## config.mk

```make
export PLATFORM = asap7
export DESIGN_NAME = switch_bounce_generator
export DESIGN_NICKNAME = d
export VERILOG_FILES = /design/src/rtl/switch_bounce_generator.sv
export SDC_FILE = /design/constraint.sdc
export NUM_CORES = 1
export LEC_CHECK = 0
export ABC_AREA = 1
export BUFFER_PORTS_ARGS = -buffer_cell BUFx2_ASAP7_75t_R
export CORE_ASPECT_RATIO = 2
export CORE_MARGIN = 1
export CORE_UTILIZATION = 50
export CORNER = BC
export DETAILED_ROUTE_END_ITERATION = 10
export GPL_TIMING_DRIVEN = 0
export PLACE_DENSITY = 0.74
export SETUP_SLACK_MARGIN = 2.0
export SYNTH_ARGS = -nofsm -noshare
export SYNTH_HDL_FRONTEND = slang
export SYNTH_SLANG_ARGS = --single-unit
```

## constraint.sdc

```tcl
# times in ps, capacitances in fF
create_clock -name clk -period 520 [get_ports clk]
set_clock_uncertainty 20 [all_clocks]
set_input_delay 52 -clock clk [delete_from_list [all_inputs] [get_ports clk]]
set_output_delay 52 -clock clk [all_outputs]
set_load 3 [all_outputs]
```

## src/rtl/switch_bounce_generator.sv

```systemverilog
// Emulated mechanical switch: turns a clean level command into an LFSR-randomised toggle burst
// that settles on the commanded level. Optional settle-phase glitches: SWITCH_BOUNCE_GLITCH_EN.
module switch_bounce_generator #(
    parameter logic                 RESET_LEVEL  = 1'b0,
    parameter int                   GAP_WIDTH    = 16,
    parameter int                   MIN_GAP      = 50,
    parameter logic [GAP_WIDTH-1:0] GAP_MASK     = 'h00FF,
    parameter int                   SETTLE_COUNT = 1000,
    parameter logic [15:0]          LFSR_SEED    = 16'hACE1
) (
    input  logic       clk,
    input  logic       rst_n,
    input  logic       cmd_valid,
    output logic       cmd_ready,
    input  logic       cmd_level,
    input  logic [3:0] cfg_bounces,
    output logic       bounce_out,
    output logic       busy,
    output logic       done
);

    localparam int                   SW          = $clog2(SETTLE_COUNT + 1);
    localparam logic [15:0]          SEED        = (LFSR_SEED == 16'h0000) ? 16'h0001 : LFSR_SEED;
    localparam logic [GAP_WIDTH:0]   MIN_GAP_W   = (GAP_WIDTH + 1)'(MIN_GAP);
    localparam logic [SW-1:0]        SETTLE_LOAD = SW'(SETTLE_COUNT);

    typedef enum logic [1:0] {
        IDLE   = 2'd0,
        BOUNCE = 2'd1,
        SETTLE = 2'd2
    } state_t;

    state_t               state_q, state_d;
    logic                 bounce_q, bounce_d;
    logic [4:0]           remaining_q, remaining_d;
    logic [GAP_WIDTH-1:0] gap_cnt_q, gap_cnt_d;
    logic [SW-1:0]        settle_cnt_q, settle_cnt_d;
    logic                 done_q, done_d;
    logic                 busy_q, busy_d;
    logic                 ready_q, ready_d;
    logic [15:0]          lfsr_q, lfsr_d;
`ifdef SWITCH_BOUNCE_GLITCH_EN
    logic                 glitch_q, glitch_d;
`endif

    logic [GAP_WIDTH-1:0] lfsr_slice;
    logic [GAP_WIDTH:0]   gap_sum;
    logic [GAP_WIDTH-1:0] gap;

    // Galois form of x^16+x^14+x^13+x^11; a non-zero seed never reaches zero.
    assign lfsr_d     = {1'b0, lfsr_q[15:1]} ^ (lfsr_q[0] ? 16'hB400 : 16'h0000);
    assign lfsr_slice = GAP_WIDTH'(lfsr_q);
    assign gap_sum    = MIN_GAP_W + {1'b0, lfsr_slice & GAP_MASK};
    assign gap        = gap_sum[GAP_WIDTH] ? '1 : gap_sum[GAP_WIDTH-1:0];

    always_ff @(posedge clk or negedge rst_n) begin
        if (!rst_n) begin
            state_q      <= IDLE;
            bounce_q     <= RESET_LEVEL;
            remaining_q  <= '0;
            gap_cnt_q    <= '0;
            settle_cnt_q <= '0;
            done_q       <= 1'b0;
            busy_q       <= 1'b0;
            ready_q      <= 1'b1;
            lfsr_q       <= SEED;
`ifdef SWITCH_BOUNCE_GLITCH_EN
            glitch_q     <= 1'b0;
`endif
        end else begin
            state_q      <= state_d;
            bounce_q     <= bounce_d;
            remaining_q  <= remaining_d;
            gap_cnt_q    <= gap_cnt_d;
            settle_cnt_q <= settle_cnt_d;
            done_q       <= done_d;
            busy_q       <= busy_d;
            ready_q      <= ready_d;
            lfsr_q       <= lfsr_d;
`ifdef SWITCH_BOUNCE_GLITCH_EN
            glitch_q     <= glitch_d;
`endif
        end
    end

    always_comb begin
        state_d      = state_q;
        bounce_d     = bounce_q;
        remaining_d  = remaining_q;
        gap_cnt_d    = gap_cnt_q;
        settle_cnt_d = settle_cnt_q;
        done_d       = 1'b0;
`ifdef SWITCH_BOUNCE_GLITCH_EN
        glitch_d     = 1'b0;
`endif
        case (state_q)
            IDLE: begin
                if (cmd_valid) begin
                    if (cmd_level == bounce_q) begin
                        done_d = 1'b1;
                    end else begin
                        // The first of the 2N+1 toggles happens on the accepting edge.
                        bounce_d    = ~bounce_q;
                        remaining_d = {cfg_bounces, 1'b0};
                        if (cfg_bounces == 4'd0) begin
                            state_d      = SETTLE;
                            settle_cnt_d = SETTLE_LOAD;
                        end else begin
                            state_d   = BOUNCE;
                            gap_cnt_d = gap;
                        end
                    end
                end
            end
            BOUNCE: begin
                if (gap_cnt_q <= 1) begin
                    bounce_d    = ~bounce_q;
                    remaining_d = remaining_q - 5'd1;
                    if (remaining_q == 5'd1) begin
                        state_d      = SETTLE;
                        settle_cnt_d = SETTLE_LOAD;
                    end else begin
                        gap_cnt_d = gap;
                    end
                end else begin
                    gap_cnt_d = gap_cnt_q - 1'b1;
                end
            end
            SETTLE: begin
                if (settle_cnt_q <= 1) begin
                    state_d = IDLE;
                    done_d  = 1'b1;
                end else begin
                    settle_cnt_d = settle_cnt_q - 1'b1;
`ifdef SWITCH_BOUNCE_GLITCH_EN
                    // Glitch only lands on cycles with count >= 2, so the last settle cycle stays clean.
                    if (glitch_q) begin
                        bounce_d = ~bounce_q;
                    end else if (lfsr_q[15:12] == 4'h0 && int'(settle_cnt_q) >= 3) begin
                        bounce_d = ~bounce_q;
                        glitch_d = 1'b1;
                    end
`endif
                end
            end
            default: begin
                state_d = IDLE;
            end
        endcase
        busy_d  = (state_d != IDLE);
        ready_d = (state_d == IDLE);
    end

    assign cmd_ready  = ready_q;
    assign bounce_out = bounce_q;
    assign busy       = busy_q;
    assign done       = done_q;

endmodule
```

## asap7_excerpts/config.mk

```make
# Excerpt of asap7/config.mk
# A value set with ?= is a default, which the design's own settings replace.
export DONT_USE_CELLS          = *x1p*_ASAP7* *xp*_ASAP7*
export DONT_USE_CELLS          += SDF* ICG*
export IO_PLACER_H             ?= M4
export IO_PLACER_V             ?= M5
export PLACE_DENSITY ?= 0.60
export MIN_ROUTING_LAYER       ?= M2
export MIN_CLK_ROUTING_LAYER   ?= M4
export MAX_ROUTING_LAYER       ?= M7
```

## asap7_excerpts/tech.lef

```lef
# Excerpt of asap7/lef/asap7_tech_1x_201209.lef
LAYER M2
  TYPE ROUTING ;
  DIRECTION HORIZONTAL ;
  WIDTH 0.018 ;
  PITCH 0.045 0.036 ;
END M2
LAYER M3
  TYPE ROUTING ;
  DIRECTION VERTICAL ;
  PITCH 0.036 ;
  WIDTH 0.018 ;
END M3
LAYER M4
  TYPE ROUTING ;
  DIRECTION HORIZONTAL ;
  PITCH 0.048 ;
  WIDTH 0.024 ;
END M4
LAYER M5
  TYPE ROUTING ;
  DIRECTION VERTICAL ;
  PITCH 0.048 ;
  WIDTH 0.024 ;
END M5
LAYER M6
  TYPE ROUTING ;
  DIRECTION HORIZONTAL ;
  PITCH 0.064 ;
  WIDTH 0.032 ;
END M6
LAYER M7
  TYPE ROUTING ;
  DIRECTION VERTICAL ;
  PITCH 0.064 ;
  WIDTH 0.032 ;
  TYPE ROUTING ;
  DIRECTION VERTICAL ;
END M7
# Excerpt of asap7/lef/asap7sc7p5t_28_R_1x_220121a.lef
SITE asap7sc7p5t
  CLASS CORE ;
  SIZE 0.054 BY 0.270 ;
END asap7sc7p5t
```

## asap7_excerpts/setRC.tcl

```tcl
# Excerpt of asap7/setRC.tcl
# Resistance in kohm and capacitance in fF, per um of wire. Final timing uses extracted values instead.
set_layer_rc -layer M2 -resistance 4.62311E-02 -capacitance 1.84542E-01
set_layer_rc -layer M3 -resistance 3.63251E-02 -capacitance 1.53955E-01
set_layer_rc -layer M4 -resistance 2.03083E-02 -capacitance 1.89434E-01
set_layer_rc -layer M5 -resistance 1.93005E-02 -capacitance 1.71593E-01
set_layer_rc -layer M6 -resistance 1.18619E-02 -capacitance 1.76146E-01
set_layer_rc -layer M7 -resistance 1.25311E-02 -capacitance 1.47030E-01
set_wire_rc -signal -resistance 3.23151E-02 -capacitance 1.73323E-01
set_wire_rc -clock -resistance 5.13971E-02 -capacitance 1.44549E-01
```

## asap7_excerpts/cells.lib

```liberty
/* Excerpt of the cell library that the flow read, with its values unchanged. It holds, for a
   selection of cell families, the type with the most total area after synthesis (run 1). It also
   covers part of the worst setup path after layout (run 1). Some of that path's arcs have their
   delay table, with only the index points near the path's slews and loads. All files have the units
   and conditions of the first. Other cells, attributes and tables are omitted. */
/* asap7/lib/NLDM/asap7sc7p5t_INVBUF_RVT_FF_nldm_220122.lib.gz */
library (asap7sc7p5t_INVBUF_RVT_FF_nldm_211120) {
  delay_model : table_lookup;
  capacitive_load_unit (1,ff);
  leakage_power_unit : "1pW";
  time_unit : "1ps";
  voltage_unit : "1V";
  input_threshold_pct_fall : 50;
  input_threshold_pct_rise : 50;
  nom_temperature : 0;
  nom_voltage : 0.77;
  output_threshold_pct_fall : 50;
  output_threshold_pct_rise : 50;
  slew_lower_threshold_pct_fall : 10;
  slew_lower_threshold_pct_rise : 10;
  slew_upper_threshold_pct_fall : 90;
  slew_upper_threshold_pct_rise : 90;
  operating_conditions (PVT_0P77V_0C) {
    process : 1;
    temperature : 0;
    voltage : 0.77;
  }
  lu_table_template (delay_template_7x7_x1) {
    variable_1 : input_net_transition;
    variable_2 : total_output_net_capacitance;
  }
  cell (INVx11_ASAP7_75t_R) {
    area : 0.18954;
    pin (Y) {
      direction : output;
      function : "!A";
      max_capacitance : 368.64;
      timing () {
        related_pin : "A";
        timing_sense : negative_unate;
        timing_type : combinational;
        cell_rise (delay_template_7x7_x1) {
          index_1 ("5, 10, 20");
          index_2 ("5.76, 11.52, 23.04, 46.08");
          values ( \
            "5.08575, 6.6661, 9.67775, 15.6818", \
            "6.35074, 8.24101, 11.3447, 17.3183", \
            "8.11422, 10.6089, 14.4856, 20.7118" \
          );
        }
      }
    }
    pin (A) {
      direction : input;
      capacitance : 7.03392;
      rise_capacitance : 7.03392;
      fall_capacitance : 7.02646;
    }
  }
}
/* asap7/lib/NLDM/asap7sc7p5t_OA_RVT_FF_nldm_211120.lib.gz */
library (asap7sc7p5t_OA_RVT_FF_nldm_211120) {
  lu_table_template (delay_template_7x7_x1) {
    variable_1 : input_net_transition;
    variable_2 : total_output_net_capacitance;
  }
  cell (OAI21x1_ASAP7_75t_R) {
    area : 0.11664;
    leakage_power () {
      value : 91.5746;
    }
    pin (Y) {
      direction : output;
      function : "(!A1 * !A2) + (!B)";
      max_capacitance : 46.08;
      timing () {
        related_pin : "A2";
        timing_sense : negative_unate;
        timing_type : combinational;
        cell_fall (delay_template_7x7_x1) {
          index_1 ("10, 20");
          index_2 ("1.44, 2.88");
          values ( \
            "8.62288, 11.5487", \
            "10.1542, 13.3661" \
          );
        }
      }
    }
    pin (A1) {
      direction : input;
      capacitance : 1.23921;
      rise_capacitance : 1.23921;
      fall_capacitance : 1.22492;
    }
    pin (A2) {
      direction : input;
      capacitance : 1.07892;
      rise_capacitance : 1.07761;
      fall_capacitance : 1.07892;
    }
    pin (B) {
      direction : input;
      capacitance : 1.37889;
      rise_capacitance : 1.37827;
      fall_capacitance : 1.37889;
    }
  }
}
/* asap7/lib/NLDM/asap7sc7p5t_SIMPLE_RVT_FF_nldm_211120.lib.gz */
library (asap7sc7p5t_SIMPLE_RVT_FF_nldm_250407) {
  lu_table_template (delay_template_7x7) {
    variable_1 : input_net_transition;
    variable_2 : total_output_net_capacitance;
  }
  cell (NAND2x1_ASAP7_75t_R) {
    area : 0.08748;
    cell_leakage_power : 73.0228;
    leakage_power () {
      value : 73.0228;
    }
    pin (Y) {
      direction : output;
      function : "(!A) + (!B)";
      max_capacitance : 46.08;
    }
    pin (A) {
      direction : input;
      capacitance : 1.07898;
      rise_capacitance : 1.07898;
      fall_capacitance : 1.04531;
    }
    pin (B) {
      direction : input;
      capacitance : 1.08055;
      rise_capacitance : 1.07894;
      fall_capacitance : 1.08055;
    }
  }
  cell (NAND2x2_ASAP7_75t_R) {
    area : 0.1458;
    pin (Y) {
      direction : output;
      function : "(!A) + (!B)";
      max_capacitance : 92.16;
      timing () {
        related_pin : "A";
        timing_sense : negative_unate;
        timing_type : combinational;
        cell_rise (delay_template_7x7) {
          index_1 ("10, 20, 40, 80");
          index_2 ("2.88, 5.76");
          values ( \
            "11.3785, 15.3199", \
            "14.6549, 18.7669", \
            "19.5022, 24.8643", \
            "26.5498, 33.5988" \
          );
        }
      }
    }
    pin (A) {
      direction : input;
      capacitance : 2.09909;
      rise_capacitance : 2.09909;
      fall_capacitance : 2.03619;
    }
    pin (B) {
      direction : input;
      capacitance : 2.22176;
      rise_capacitance : 2.21795;
      fall_capacitance : 2.22176;
    }
  }
  cell (NOR2x2_ASAP7_75t_R) {
    area : 0.1458;
    pin (Y) {
      direction : output;
      function : "(!A * !B)";
      max_capacitance : 92.16;
      timing () {
        related_pin : "B";
        timing_sense : negative_unate;
        timing_type : combinational;
        cell_fall (delay_template_7x7) {
          index_1 ("10, 20");
          index_2 ("2.88, 5.76, 11.52");
          values ( \
            "9.18673, 12.7118, 19.545", \
            "11.553, 15.7468, 22.679" \
          );
        }
      }
    }
    pin (A) {
      direction : input;
      capacitance : 2.10831;
      rise_capacitance : 2.03878;
      fall_capacitance : 2.10831;
    }
    pin (B) {
      direction : input;
      capacitance : 2.22658;
      rise_capacitance : 2.22658;
      fall_capacitance : 2.22236;
    }
  }
}
/* asap7/lib/NLDM/asap7sc7p5t_SEQ_RVT_FF_nldm_220123.lib */
library (asap7sc7p5t_SEQ_RVT_FF_nldm_220123) {
  cell (DFFASRHQNx1_ASAP7_75t_R) {
    area : 0.37908;
    leakage_power () {
      value : 190.671;
    }
    pin (QN) {
      direction : output;
      function : "IQN";
      max_capacitance : 46.08;
    }
    pin (CLK) {
      direction : input;
      capacitance : 0.503152;
      rise_capacitance : 0.503152;
      fall_capacitance : 0.502958;
    }
    pin (D) {
      direction : input;
      capacitance : 0.623429;
      rise_capacitance : 0.623429;
      fall_capacitance : 0.620511;
    }
    pin (RESETN) {
      direction : input;
      capacitance : 0.802909;
      rise_capacitance : 0.802909;
      fall_capacitance : 0.800303;
    }
    pin (SETN) {
      direction : input;
      capacitance : 1.16446;
      rise_capacitance : 1.16211;
      fall_capacitance : 1.16446;
    }
    ff (IQN,IQNN) {
      clear : "!SETN";
      clocked_on : "CLK";
      next_state : "!D";
      preset : "!RESETN";
    }
  }
}
```

=== Word-level counts from Yosys, hierarchy flattened ===
Index checks and enable logic that the tools add are counted.

* Flip-flop bits (word level): 53
* Bits in latches: 0
* Memory bits (writable): 0
* ROM bits: 0
* Input port bits: 8
* Output and inout port bits: 4
* Memories: 0

* $add $sub $neg: 4
* $mul: 0
* Div/mod/pow operators: 0
* Magnitude comparators: 2
* Eq/ne operators: 12
* Shifts and indexed selects: 0
* Muxes and demuxes: 34
* Bitwise logic cells: 2
* Reduce and logical (&&, ||, !) cells: 9

{| class="wikitable"
|+ Operator list
! cell !! number
|-
| $mux 16 || 7
|-
| $mux 10 || 6
|-
| $pmux 16 s2 || 1
|-
| $pmux 10 s3 || 1
|-
| $le 16x1->1 const B || 1
|-
| $sub 16x1->16 const B || 1
|-
| $xor 15x16->16 || 1
|-
| $mux 5 || 3
|-
| $ne 2x2->1 const B || 7
|-
| $mux 2 || 6
|-
| $le 10x1->1 const B || 1
|-
| $pmux 5 s2 || 1
|-
| $sub 10x1->10 const B || 1
|-
| $add 6x8->9 const A || 1
|-
| $reduce_and 7->1 || 1
|-
| $mux 1 || 6
|-
| $pmux 2 s3 || 1
|-
| $eq 5x1->1 const B || 1
|-
| $reduce_and 5->1 || 1
|-
| $sub 5x1->5 const B || 1
|-
| $logic_not 2->1 || 2
|-
| $logic_not 4->1 || 1
|-
| $pmux 1 s2 || 2
|-
| $reduce_and 4->1 || 1
|-
| other kinds (7) || 8
|}

=== Longest topological paths before layout ===
Gate-level depths: netlist (run 1).

* Word-level depth: 6
* Depth in mapped cells: 11
* Gate-level depth less buffers: 8

=== Least setup slack after synthesis (run 1) ===
Ideal clock, no wire load.

* Kind: register -> register
* From: reg gap_cnt_q[9]
* To: reg gap_cnt_q[0]
* Setup time: 15.1 ps
* Data arrival time: 189.4 ps
* Data required time: 484.9 ps
* Slack: 295.5 ps
* Cell stages (with the launch flop): 10
* Path buffers: 2
* Clock period less this slack: 224.5 ps
* Cell sequence: DFFASRHQNx1 NAND2x2 NOR2x2 NAND2x2 OAI21x1 BUFx12f INVx11 NOR2x2 BUFx12f OAI21x1

* Longest elaborated chain between the ends: 3
* Elaborated cells between the ends (all ways): 5
* Those cells by class: order compare (1); eq/ne (1); mux (2); reduce/logical (1)

{| class="wikitable"
|+ RTL lines
! item !! RTL line !! text
|-
| from (decl) || 36 || <nowiki>logic [GAP_WIDTH-1:0] gap_cnt_q, gap_cnt_d;</nowiki>
|-
| from (signal assigned) || 74 || <nowiki>gap_cnt_q <= gap_cnt_d;</nowiki>
|-
| $le 16x1->1 (*) || 116 || <nowiki>if (gap_cnt_q <= 1) begin</nowiki>
|-
| $ne 3x3->1 (no line) / $mux 16 (equally long branches) || - ||
|-
| $reduce_and 5->1 (no line) / $pmux 16 s2 (equally long branches) || - ||
|}

Mark *: on every way between the ends. The rest lies on a longest branch, timed or not.
A chain may end at the register's enable or synchronous reset.

=== Worst setup path in the final report (run 1) ===
* From: reg gap_cnt_q[9]
* To: reg gap_cnt_q[3]

Same word-level chain as after synthesis.

=== Use of the excerpt's cells after synthesis (run 1) ===
{| class="wikitable"
|+ Cells by type
! cell !! number !! area (um^2)
|-
| DFFASRHQNx1 || 53 || 20.091
|-
| NAND2x1 || 59 || 5.161
|-
| OAI21x1 || 36 || 4.199
|-
| NAND2x2 || 16 || 2.333
|-
| NOR2x2 || 6 || 0.875
|-
| INVx11 || 1 || 0.190
|-
| other types (19) || 179 || 16.898
|-
| all cells || 350 || 49.747
|}

=== Slew, load and delay along the final worst setup path (run 1) ===
Loads are pin plus wire capacitance. Wire resistance can move a delay away from a plain table lookup.

* Kind: register -> register
* Clock arrival at the launching flip-flop: 43.7 ps

{| class="wikitable"
|+ Arcs
! cell !! arc !! edges !! input wire delay (ps) !! input transition (ps) !! fanout !! load capacitance (fF) !! cell delay (ps)
|-
| DFFASRHQNx1 || CLK to QN || rise to fall || 0.0 || 20.8 || 5 || 6.86 || 63.5
|-
| NAND2x2 || A to Y || fall to rise || 0.5 || 47.4 || 2 || 3.36 || 21.6
|-
| NOR2x2 || A to Y || rise to fall || 0.5 || 23.9 || 2 || 2.92 || 13.8
|-
| NAND2x2 || A to Y || fall to rise || 0.2 || 15.1 || 3 || 3.15 || 13.3
|-
| OAI21x1 || A2 to Y || rise to fall || 0.3 || 16.0 || 1 || 2.68 || 12.1
|-
| BUFx12f || A to Y || fall to fall || 0.2 || 23.3 || 9 || 17.78 || 20.0
|-
| INVx11 || A to Y || fall to rise || 1.4 || 14.6 || 9 || 14.30 || 9.0
|-
| NOR2x2 || B to Y || rise to fall || 1.9 || 15.1 || 6 || 9.42 || 18.0
|-
| BUFx12f || A to Y || fall to fall || 1.6 || 32.4 || 10 || 19.89 || 22.5
|-
| OAI21x1 || A1 to Y || fall to rise || 3.3 || 18.2 || 1 || 0.75 || 11.3
|}

* Data arrival time: 258.8 ps
* Data required time: 530.6 ps
* Slack: 271.8 ps

==> flow_summary.toml, run 1 <==
[clock_network]
clk_latency_ps = 44
cts_setup_buffers = 0
cts_root_buffer = "BUFx4"
ctsResizeCount = 0
cts.sinks = 53
cts_tree = "built"
clkTransAtPathRegs_ps = 21
numCtsBuffers = 5
cts_max_path_buffers = 2
ctsHoldBuffers = 0
htreeDepth = 2

[die]
dieArea_um2 = 146
row_count = 51
core_um2 = 96.7
boundaryPins = 12
die_h_um = 16.1
dieWidth_um = 9.05
start_util = 0.515

[critical_path]
setup.worst_path.class = "reg -> reg"
crit_path_end_kind = "register"
path_delay_family = "simple AND/OR/NAND/NOR gates"
critPathMaxFanout = 10
cp-start-kind = "register"
path_buf_inv = 3
path_cells = "NAND2x2, NOR2x2, NAND2x2, OAI21x1, BUFx12f, INVx11, NOR2x2, BUFx12f, OAI21x1"
reg2reg_from = "gap_cnt_q[9]$_DFFE_PN0P_"
slowest_stage = "DFFASRHQNx1"
crit_start = "gap_cnt_q[9]$_DFFE_PN0P_"
worstPathRequired_ps = 531
slowest_delay_ps = 64
cp.arrival_ps = 259

[sta]
tightest_slew_ps = 194
setup_viol = 0
tns_ps = 0
drv_slew = 0
rsz0062_at_grt = "no"
period_share = 0.477
relSlewSlack = 0.392
hold_viol_final = 0
fmax_mhz = 4030
min_period_ps = 248

[finish]
fin_area_um2 = 56.5
area_growth_syn_to_layout_pct = 13.6
fillers = 544
num-nets-final = 428
insertedDiodeCount = 0
multi_input_area_um2 = 25.9
final_util = 0.585
stdcell_count = 523
drive_gt1_frac = 0.200
seq_area_um2 = 20.1

[routing]
vias = 2833
drc = 0
wl_m4_um = 27
detail-route-antenna-nets = 0
wl_m2_um = 223
viasPerCell = 5.42
wl_per_cell_um = 1.47
dr.pass1.iters = 3
wl_m3_um = 495
wirelength_um = 768
drtIter0Drc = 45

[placement]
dpl_cell_area_um2 = 55.8
place_hpwl_um = 609
port_buffers = 11
gp_congestion = 0.518
dp.cells = 515

[power_and_ir_drop]
comb_power_share = 0.460
switchingPower_uw = 220
swShare = 0.432
p_clk_frac = 0.149
leakage_nw = 28.3
p_int_uw = 289
powerDensity_nw_per_um2 = 9010
p_seq_frac = 0.391
vdd_ir_drop_max_uv = 1910

[grt]
grt_max_degree = 54
grt_usage = 0.0710
grt_pass1_wl_um = 1310
overflow = 0
first_global_vias = 3011

[run_status]
status = "finished, final reports clean"

[worst_hold_path]
hp-class = "in -> reg"
min_from = "cfg_bounces[2]"

[run]
drv_cap = 0

[yosys]
netlist_area_um2 = 49.7
synth_seq_cells = 53
synth_cell_types = 25
yosys_warnings = 1
syn_area_per_cell_um2 = 0.142
synthCells = 350
yosysSeqAreaShare = 0.404
[placed cells by master (no fill, tap or decap)]
cell type / count
AO21x1: 4
BUFx3: 3
BUFx4f: 1
BUFx12f: 2
INVx2: 1
XOR2x2: 15
NAND2x1: 59
OA21x2: 10
AND3x1: 5
BUFx6f: 1
INVx11: 1
AND4x1: 3
AOI21x1: 19
AO31x2: 1
BUFx2: 14
NAND3x1: 17
BUFx4: 5
NOR2x1: 30
NAND2x2: 16
OR4x1: 2
INVx1: 56
NOR2x2: 6
DFFASRHQNx1: 53
OAI21x1: 36
XNOR2x2: 1
TIEHIx1: 53
AND2x2: 7
[cells in the mapped netlist]
cell,instances,share of area
NAND2x1,59,0.10
INVx1,56,0.049
DFFASRHQNx1,53,0.40
OAI21x1,36,0.084
NOR2x1,30,0.053
AOI21x1,19,0.045
NAND3x1,17,0.055
NAND2x2,16,0.047
XOR2x2,15,0.048
OA21x2,10,0.021
AND2x2,7,0.012
NOR2x2,6,0.018
AND3x1,5,0.0088
AO21x1,4,0.0070
AND4x1,3,0.0062
BUFx3,3,0.0053
BUFx12f,2,0.011
OR4x1,2,0.0041
AO31x2,1,0.0047
BUFx4f,1,0.0023
BUFx6f,1,0.0029
INVx11,1,0.0038
INVx2,1,0.0012
TIEHIx1,1,0.00088
XNOR2x2,1,0.0032
[worst reg2reg max path: cells and delay by family (launching register included)]
kind                   cells  stage delay [ps]
AO/OA/AOI/OAI              2               27
buffers and inverters      3               55
AND/OR/NAND/NOR            4               70
flip-flops                 1               64
[routing by layer]
| layer | GRT usage | vias up | part of all wire |
|---|---|---|---|
| M7 | 0 | - | 0 |
| M6 | 0 | 0 | 0 |
| M5 | 0.0219 | 0 | 0.027 |
| M4 | 0.0134 | 14 | 0.035 |
| M3 | 0.184 | 62 | 0.64 |
| M2 | 0.117 | 1584 | 0.29 |
| M1 | - | 1173 | - |
[cell families (layout without fill, tap and decap cells)]
group / Yosys count / in the layout / share of synthesized area
simple gates: 145 / 145 / 0.307
flops: 53 / 53 / 0.404
other cells: 1 / 53 / 0.000879
compound gates: 70 / 70 / 0.161
buf+inv: 65 / 84 / 0.0753
xor+xnor: 16 / 16 / 0.0516
[flip-flops by register name (all words and copies together) (netlist names)]
signal / count
gap_cnt_q: 16
lfsr_q: 16
settle_cnt_q: 10
remaining_q: 5
state_q: 2
bounce_out: 1
busy: 1
cmd_ready: 1
done: 1
[power groups by stage]
stage / sequential [mW] / combinational [mW] / clock, mW
after global placement: 0.202 / 0.232 / 0
after global routing: 0.202 / 0.245 / 0.0813
after detailed placement: 0.203 / 0.235 / 0
after floorplan: 0.199 / 0.215 / 0
after CTS: 0.199 / 0.236 / 0.0781
final: 0.199 / 0.234 / 0.0759
[path summary, 6_finish.rpt]
kind	cells past startpoint	slack, ps	to
min in group asynchronous	1	22	busy$_DFF_PN0_
worst max-delay path	9	272	gap_cnt_q[3]$_DFFE_PN0P_
worst min register to register	1	11	lfsr_q[7]$_DFF_PN1_
worst max register to register	9	272	gap_cnt_q[3]$_DFFE_PN0P_
worst min-delay path	3	2	remaining_q[3]$_DFFE_PN0P_
max in group asynchronous	1	384	lfsr_q[5]$_DFF_PN1_
[stage by stage]
stage	power, mW	setup slack, ps	hold WS (ps)
floorplan	0.414	295	6.21
global placement	0.433	277	11.6
detailed placement	0.438	276	11.6
CTS	0.513	273	1.42
global route	0.528	266	1.27
finish	0.509	272	2.23
[area by class of cell]
type,count,area share
Multi-Input combinational cell,231,0.458
Sequential cell,53,0.355
Tap cell,102,0.0526
Inverter,58,0.0477
Tie cell,53,0.0410
Buffer,7,0.0186
Timing Repair Buffer,11,0.0142
Clock buffer,8,0.0129
Power figures use the tool's default switching activity.
==> inputs of run 2 (changes only) <==
--- a/config.mk
+++ b/config.mk
@@ -13,7 +13,7 @@
 export CORNER = BC
 export DETAILED_ROUTE_END_ITERATION = 10
 export GPL_TIMING_DRIVEN = 0
-export PLACE_DENSITY = 0.74
+export PLACE_DENSITY = 0.76
 export SETUP_SLACK_MARGIN = 2.0
 export SYNTH_ARGS = -nofsm -noshare
 export SYNTH_HDL_FRONTEND = slang
==> constraint.sdc (replaced) <==
# times in ps, capacitances in fF
create_clock -name clk -period 225 [get_ports clk]
set_clock_uncertainty 20 [all_clocks]
set_input_delay 22.5 -clock clk [delete_from_list [all_inputs] [get_ports clk]]
set_output_delay 22.5 -clock clk [all_outputs]
set_load 3 [all_outputs]
==> flow_summary.toml, run 2 (synthesis results as in run 1) <==
[run_status]
status = "complete, but fails checks"
failed_checks = "hold timing"

[clock_network]
cts.sinks = 53
clkTransAtPathRegs_ps = 22
numCtsBuffers = 5
cts_max_path_buffers = 2
cts_root_buffer = "BUFx4"
cts_tree = "built"
clk_latency_ps = 45
htreeDepth = 2

[routing]
viasPerCell = 5.52
vias = 3141
wirelength_um = 839
dr.pass1.iters = 3
drtIter0Drc = 23
wl_per_cell_um = 1.47
detail-route-antenna-nets = 0
drc = 0

[sta]
setup_viol = 0
hold_viol_final = 2
tightest_slew_ps = 213
drv_slew = 0
fmax_mhz = 4570
hold_ws_ps = -7.76
period_share = 0.972
min_period_ps = 219
relSlewSlack = 0.334

[power_and_ir_drop]
p_clk_frac = 0.174
leakage_nw = 33.9
vdd_ir_drop_max_uv = 5800
comb_power_share = 0.497
switchingPower_uw = 555
powerDensity_nw_per_um2 = 22000
swShare = 0.411
p_seq_frac = 0.329
p_int_uw = 796
finalPower_mw = 1.35

[finish]
area_growth_syn_to_layout_pct = 23.4
num-nets-final = 474
insertedDiodeCount = 0
fin_area_um2 = 61.4
drive_gt1_frac = 0.298
seq_area_um2 = 20.1
layout_common_cells = "57 x NAND2x1, 54 x INVx1, 53 x DFFASRHQNx1, 53 x TIEHIx1, 36 x OAI21x1"
multi_input_area_um2 = 26.3
top_regs = "gap_cnt_q x16, lfsr_q x16, settle_cnt_q x10"
fillers = 509
mostFrequentLayoutCell = "NAND2x1"

[critical_path]
ff2ff_path_depth = 8
worstPathRequired_ps = 237
setup.worst_path.class = "reg -> reg"
crit_path_end_kind = "register"
critPathMaxFanout = 5
cp-start-kind = "register"
cp.arrival_ps = 231

[die]
die_h_um = 16.1
boundaryPins = 12
dieWidth_um = 9.05
start_util = 0.515
core_um2 = 96.7
dieArea_um2 = 146
row_count = 51

[grt]
grt_max_degree = 54
grt_usage = 0.0735
grt_pass1_wl_um = 1380
overflow = 0
first_global_vias = 3116

[worst_hold_path]
hp-class = "in -> async"

[placement]
gp_congestion = 0.546
place_hpwl_um = 595
port_buffers = 11
dpl_cell_area_um2 = 55.8

[run]
drv_cap = 0
run 2: cell count changes in the layout (fill, tap and decap cells not counted), sizes merged:
cell and change:
BUF +46
run 2: power by group through the flow:
stage	logic (mW)	clock network, mW	registers, mW
2_1_floorplan	0.497	0	0.459
3_5_place_dp	0.543	0	0.469
4_1_cts	0.614	0.239	0.446
5_1_grt	0.699	0.247	0.450
6_report	0.672	0.235	0.445
3_3_place_gp	0.537	0	0.466
run 2: path summary, 6_finish.rpt:
kind                                          start  slack [ps]                     endpoint
max                        gap_cnt_q[2]$_DFFE_PN0P_           6    gap_cnt_q[14]$_DFFE_PN0P_
min                                           rst_n          -8  settle_cnt_q[3]$_DFFE_PN0P_
max reg2reg                gap_cnt_q[2]$_DFFE_PN0P_           6    gap_cnt_q[14]$_DFFE_PN0P_
min reg2reg                    lfsr_q[15]$_DFF_PN1_          10         lfsr_q[14]$_DFF_PN0_
max in group asynchronous                     rst_n         102         lfsr_q[15]$_DFF_PN1_
min in group clk                     cfg_bounces[1]           6   remaining_q[2]$_DFFE_PN0P_
run 2: area by class of cell:
| class | instances | area share |
|---|---|---|
| Multi-Input combinational cell | 231 | 0.428 |
| Sequential cell | 53 | 0.327 |
| Timing Repair Buffer | 57 | 0.0776 |
| Tap cell | 102 | 0.0484 |
| Inverter | 58 | 0.0444 |
| Tie cell | 53 | 0.0377 |
| Buffer | 7 | 0.0190 |
| Clock buffer | 8 | 0.0178 |
run 2: metrics by stage:
stage                     setup WS, ps  instances  hold WS (ps)  utilization  setup TNS [ps]
final                             6.21        569         -7.76        0.635               0
after global routing             -1.07        569         -2.57        0.635           -1.07
after CTS                       -0.120        549          4.76        0.613          -0.120
after detailed placement         -16.2        515          11.4        0.577            -167
after global placement           -14.0        515          11.5        0.577            -132
after floorplan                   2.86        402         -23.3            -               0
run 2: metal layers:
metal / GRT usage / vias to the layer above / wire, um
M5: 0.0217 / 0 / 20
M4: 0.0134 / 14 / 38
M1: - / 1265 / -
M2: 0.127 / 1768 / 243
M7: 0 / - / 0
M6: 0 / 0 / 0
M3: 0.186 / 94 / 536
run 2: worst max-delay path, stage by stage (launching register included):
cell	delay [ps]
DFFASRHQNx1	52
NAND2x2	19
BUFx3	16
NOR2x1	18
NAND2x2	23
NOR2x2	19
NAND3x1	17
OAI21x1	10
OAI21x1	9
run 2: timing repair:
item | in CTS | in global routing
setup buffers | 14 | 19
pin swaps | 7 | 9
resized for setup | 7 | 11
endpoints found under the setup margin | 26 | 26
hold endpoints to repair | 29 | 0
hold buffers | 12 | 0
gates cloned | 0 | 1
==> inputs of run 3 (changes only) <==
--- a/config.mk
+++ b/config.mk
@@ -7,13 +7,15 @@
 export LEC_CHECK = 0
 export ABC_AREA = 1
 export BUFFER_PORTS_ARGS = -buffer_cell BUFx2_ASAP7_75t_R
+export CELL_PAD_IN_SITES_DETAIL_PLACEMENT = 1
+export CELL_PAD_IN_SITES_GLOBAL_PLACEMENT = 1
 export CORE_ASPECT_RATIO = 2
 export CORE_MARGIN = 1
-export CORE_UTILIZATION = 50
+export CORE_UTILIZATION = 46
 export CORNER = BC
 export DETAILED_ROUTE_END_ITERATION = 10
 export GPL_TIMING_DRIVEN = 0
-export PLACE_DENSITY = 0.76
+export PLACE_DENSITY = 0.83
 export SETUP_SLACK_MARGIN = 2.0
 export SYNTH_ARGS = -nofsm -noshare
 export SYNTH_HDL_FRONTEND = slang
==> flow_summary.toml, run 3 (synthesis results as in run 1) <==
[run_status]
status = "finished, final reports clean"

[critical_path]
r2r_slack_ps = 5
critPathMaxFanout = 10
cp-start-kind = "register"
setup.worst_path.class = "reg -> reg"
ff2ff_path_depth = 9
crit_start = "gap_cnt_q[2]$_DFFE_PN0P_"
reg2reg_from = "gap_cnt_q[2]$_DFFE_PN0P_"
worstPathRequired_ps = 237
crit_path_end_kind = "register"
r2r-end = "gap_cnt_q[7]$_DFFE_PN0P_"
cp-endpoint = "gap_cnt_q[7]$_DFFE_PN0P_"
cp.arrival_ps = 232

[finish]
mostFrequentLayoutCell = "NAND2x1"
insertedDiodeCount = 0
fin_area_um2 = 60.9
num-nets-final = 468
top_regs = "gap_cnt_q x16, lfsr_q x16, settle_cnt_q x10"
layout_common_cells = "56 x NAND2x1, 54 x INVx1, 53 x DFFASRHQNx1, 53 x TIEHIx1, 36 x OAI21x1"
drive_gt1_frac = 0.289
area_growth_syn_to_layout_pct = 22.3

[clock_network]
clk_latency_ps = 45
cts_tree = "built"
cts_max_path_buffers = 2
cts_root_buffer = "BUFx4"
clkTransAtPathRegs_ps = 23
numCtsBuffers = 5
htreeDepth = 2
cts.sinks = 53

[die]
die_h_um = 16.7
start_util = 0.468
core_um2 = 106
row_count = 54
boundaryPins = 12
dieWidth_um = 9.35
dieArea_um2 = 156

[grt]
busiest_layer = "M3"
grt_usage = 0.0678
use_m4 = 0.0123
use_m2 = 0.138
grt_max_degree = 54
grt_pass1_wl_um = 1380
use_m3 = 0.156
overflow = 0
first_global_vias = 3156

[routing]
wirelength_um = 843
drc = 0
dr.pass1.iters = 3
vias = 3095
wl_per_cell_um = 1.48
viasPerCell = 5.44
drtIter0Drc = 54
detail-route-antenna-nets = 0

[sta]
period_share = 0.979
hold_ws_ps = 4.27
tightest_slew_ps = 177
tns_ps = 0
relSlewSlack = 0.447
fmax_mhz = 4540
drv_slew = 0
hold_viol_final = 0
setup_viol = 0
min_period_ps = 220

[worst_hold_path]
hp-class = "in -> async"

[placement]
gp_congestion = 0.530
dpl_cell_area_um2 = 56.0
port_buffers = 11
place_hpwl_um = 579

[run]
drv_cap = 0

[power_and_ir_drop]
leakage_nw = 32.8
powerDensity_nw_per_um2 = 21400
finalPower_mw = 1.31
vdd_ir_drop_max_uv = 5740
[run 3: cell count changes in the layout (fill, tap and decap cells not counted), sizes merged]
cell  before  now
BUF       72   64
INV       58   60
[run 3: layout make-up]
| class | instances | area [um^2] |
|---|---|---|
| clock buffers | 6 | 0.744 |
| repair buffers | 51 | 4.30 |
| plain buffers | 7 | 1.11 |
| inverters | 58 | 2.73 |
| well taps | 108 | 3.15 |
| clock inverters | 2 | 0.146 |
| tie cells | 53 | 2.32 |
| fillers | 768 | 45.4 |
| multi-input cells | 231 | 26.3 |
| flip-flops and latches | 53 | 20.1 |
[run 3: how the worst min path moves through the flow]
| stage | end | slack, ps | cells after the start |
|---|---|---|---|
| 3_3_place_gp | lfsr_q[9]$_DFF_PN0_ | 11 | 1 |
| 5_1_grt | done$_DFF_PN0_ | 7 | 5 |
| 6_report | lfsr_q[4]$_DFF_PN0_ | 4 | 2 |
| 2_1_floorplan | cmd_ready$_DFF_PN1_ | -23 | 0 |
| 3_5_place_dp | lfsr_q[8]$_DFF_PN0_ | 11 | 1 |
| 4_1_cts | remaining_q[2]$_DFFE_PN0P_ | 5 | 6 |
[run 3: report_power, final]
group / switching (mW) / internal [mW]
Combinational: 0.357 / 0.298
Clock: 0.118 / 0.0886
Sequential: 0.0789 / 0.365
[run 3: per-stage QoR]
step	utilization	std cells	setup slack, ps
2_1_floorplan	-	402	2.86
3_3_place_gp	0.527	521	-12.8
3_5_place_dp	0.527	521	-14.2
4_1_cts	0.561	557	2.79
5_1_grt	0.573	569	-1.67
6_report	0.573	569	4.81
[run 3: critical path, stage by stage, from the launching register on]
cell,delay (ps)
DFFASRHQNx1,53
NAND2x2,18
NOR2x1,15
NAND2x2,13
OAI21x1,10
BUFx12,23
BUFx6f,17
AOI21x1,13
NOR2x1,9
AOI21x1,9
[run 3: repair_timing]
action                     4_1_cts  5_1_grt
pin swaps                        2        7
gates resized for setup          7        8
hold endpoints to repair        28        0
hold buffers                    12        0
setup buffers                   16       11
setup endpoints to repair       26       26
cloned                           0        1
[run 3: metal layers]
layer | up-vias | routed length [um]
M1 | 1253 | -
M2 | 1765 | 309
M3 | 68 | 487
M4 | 9 | 30
M5 | 0 | 14
M6 | 0 | 0
M7 | - | 0
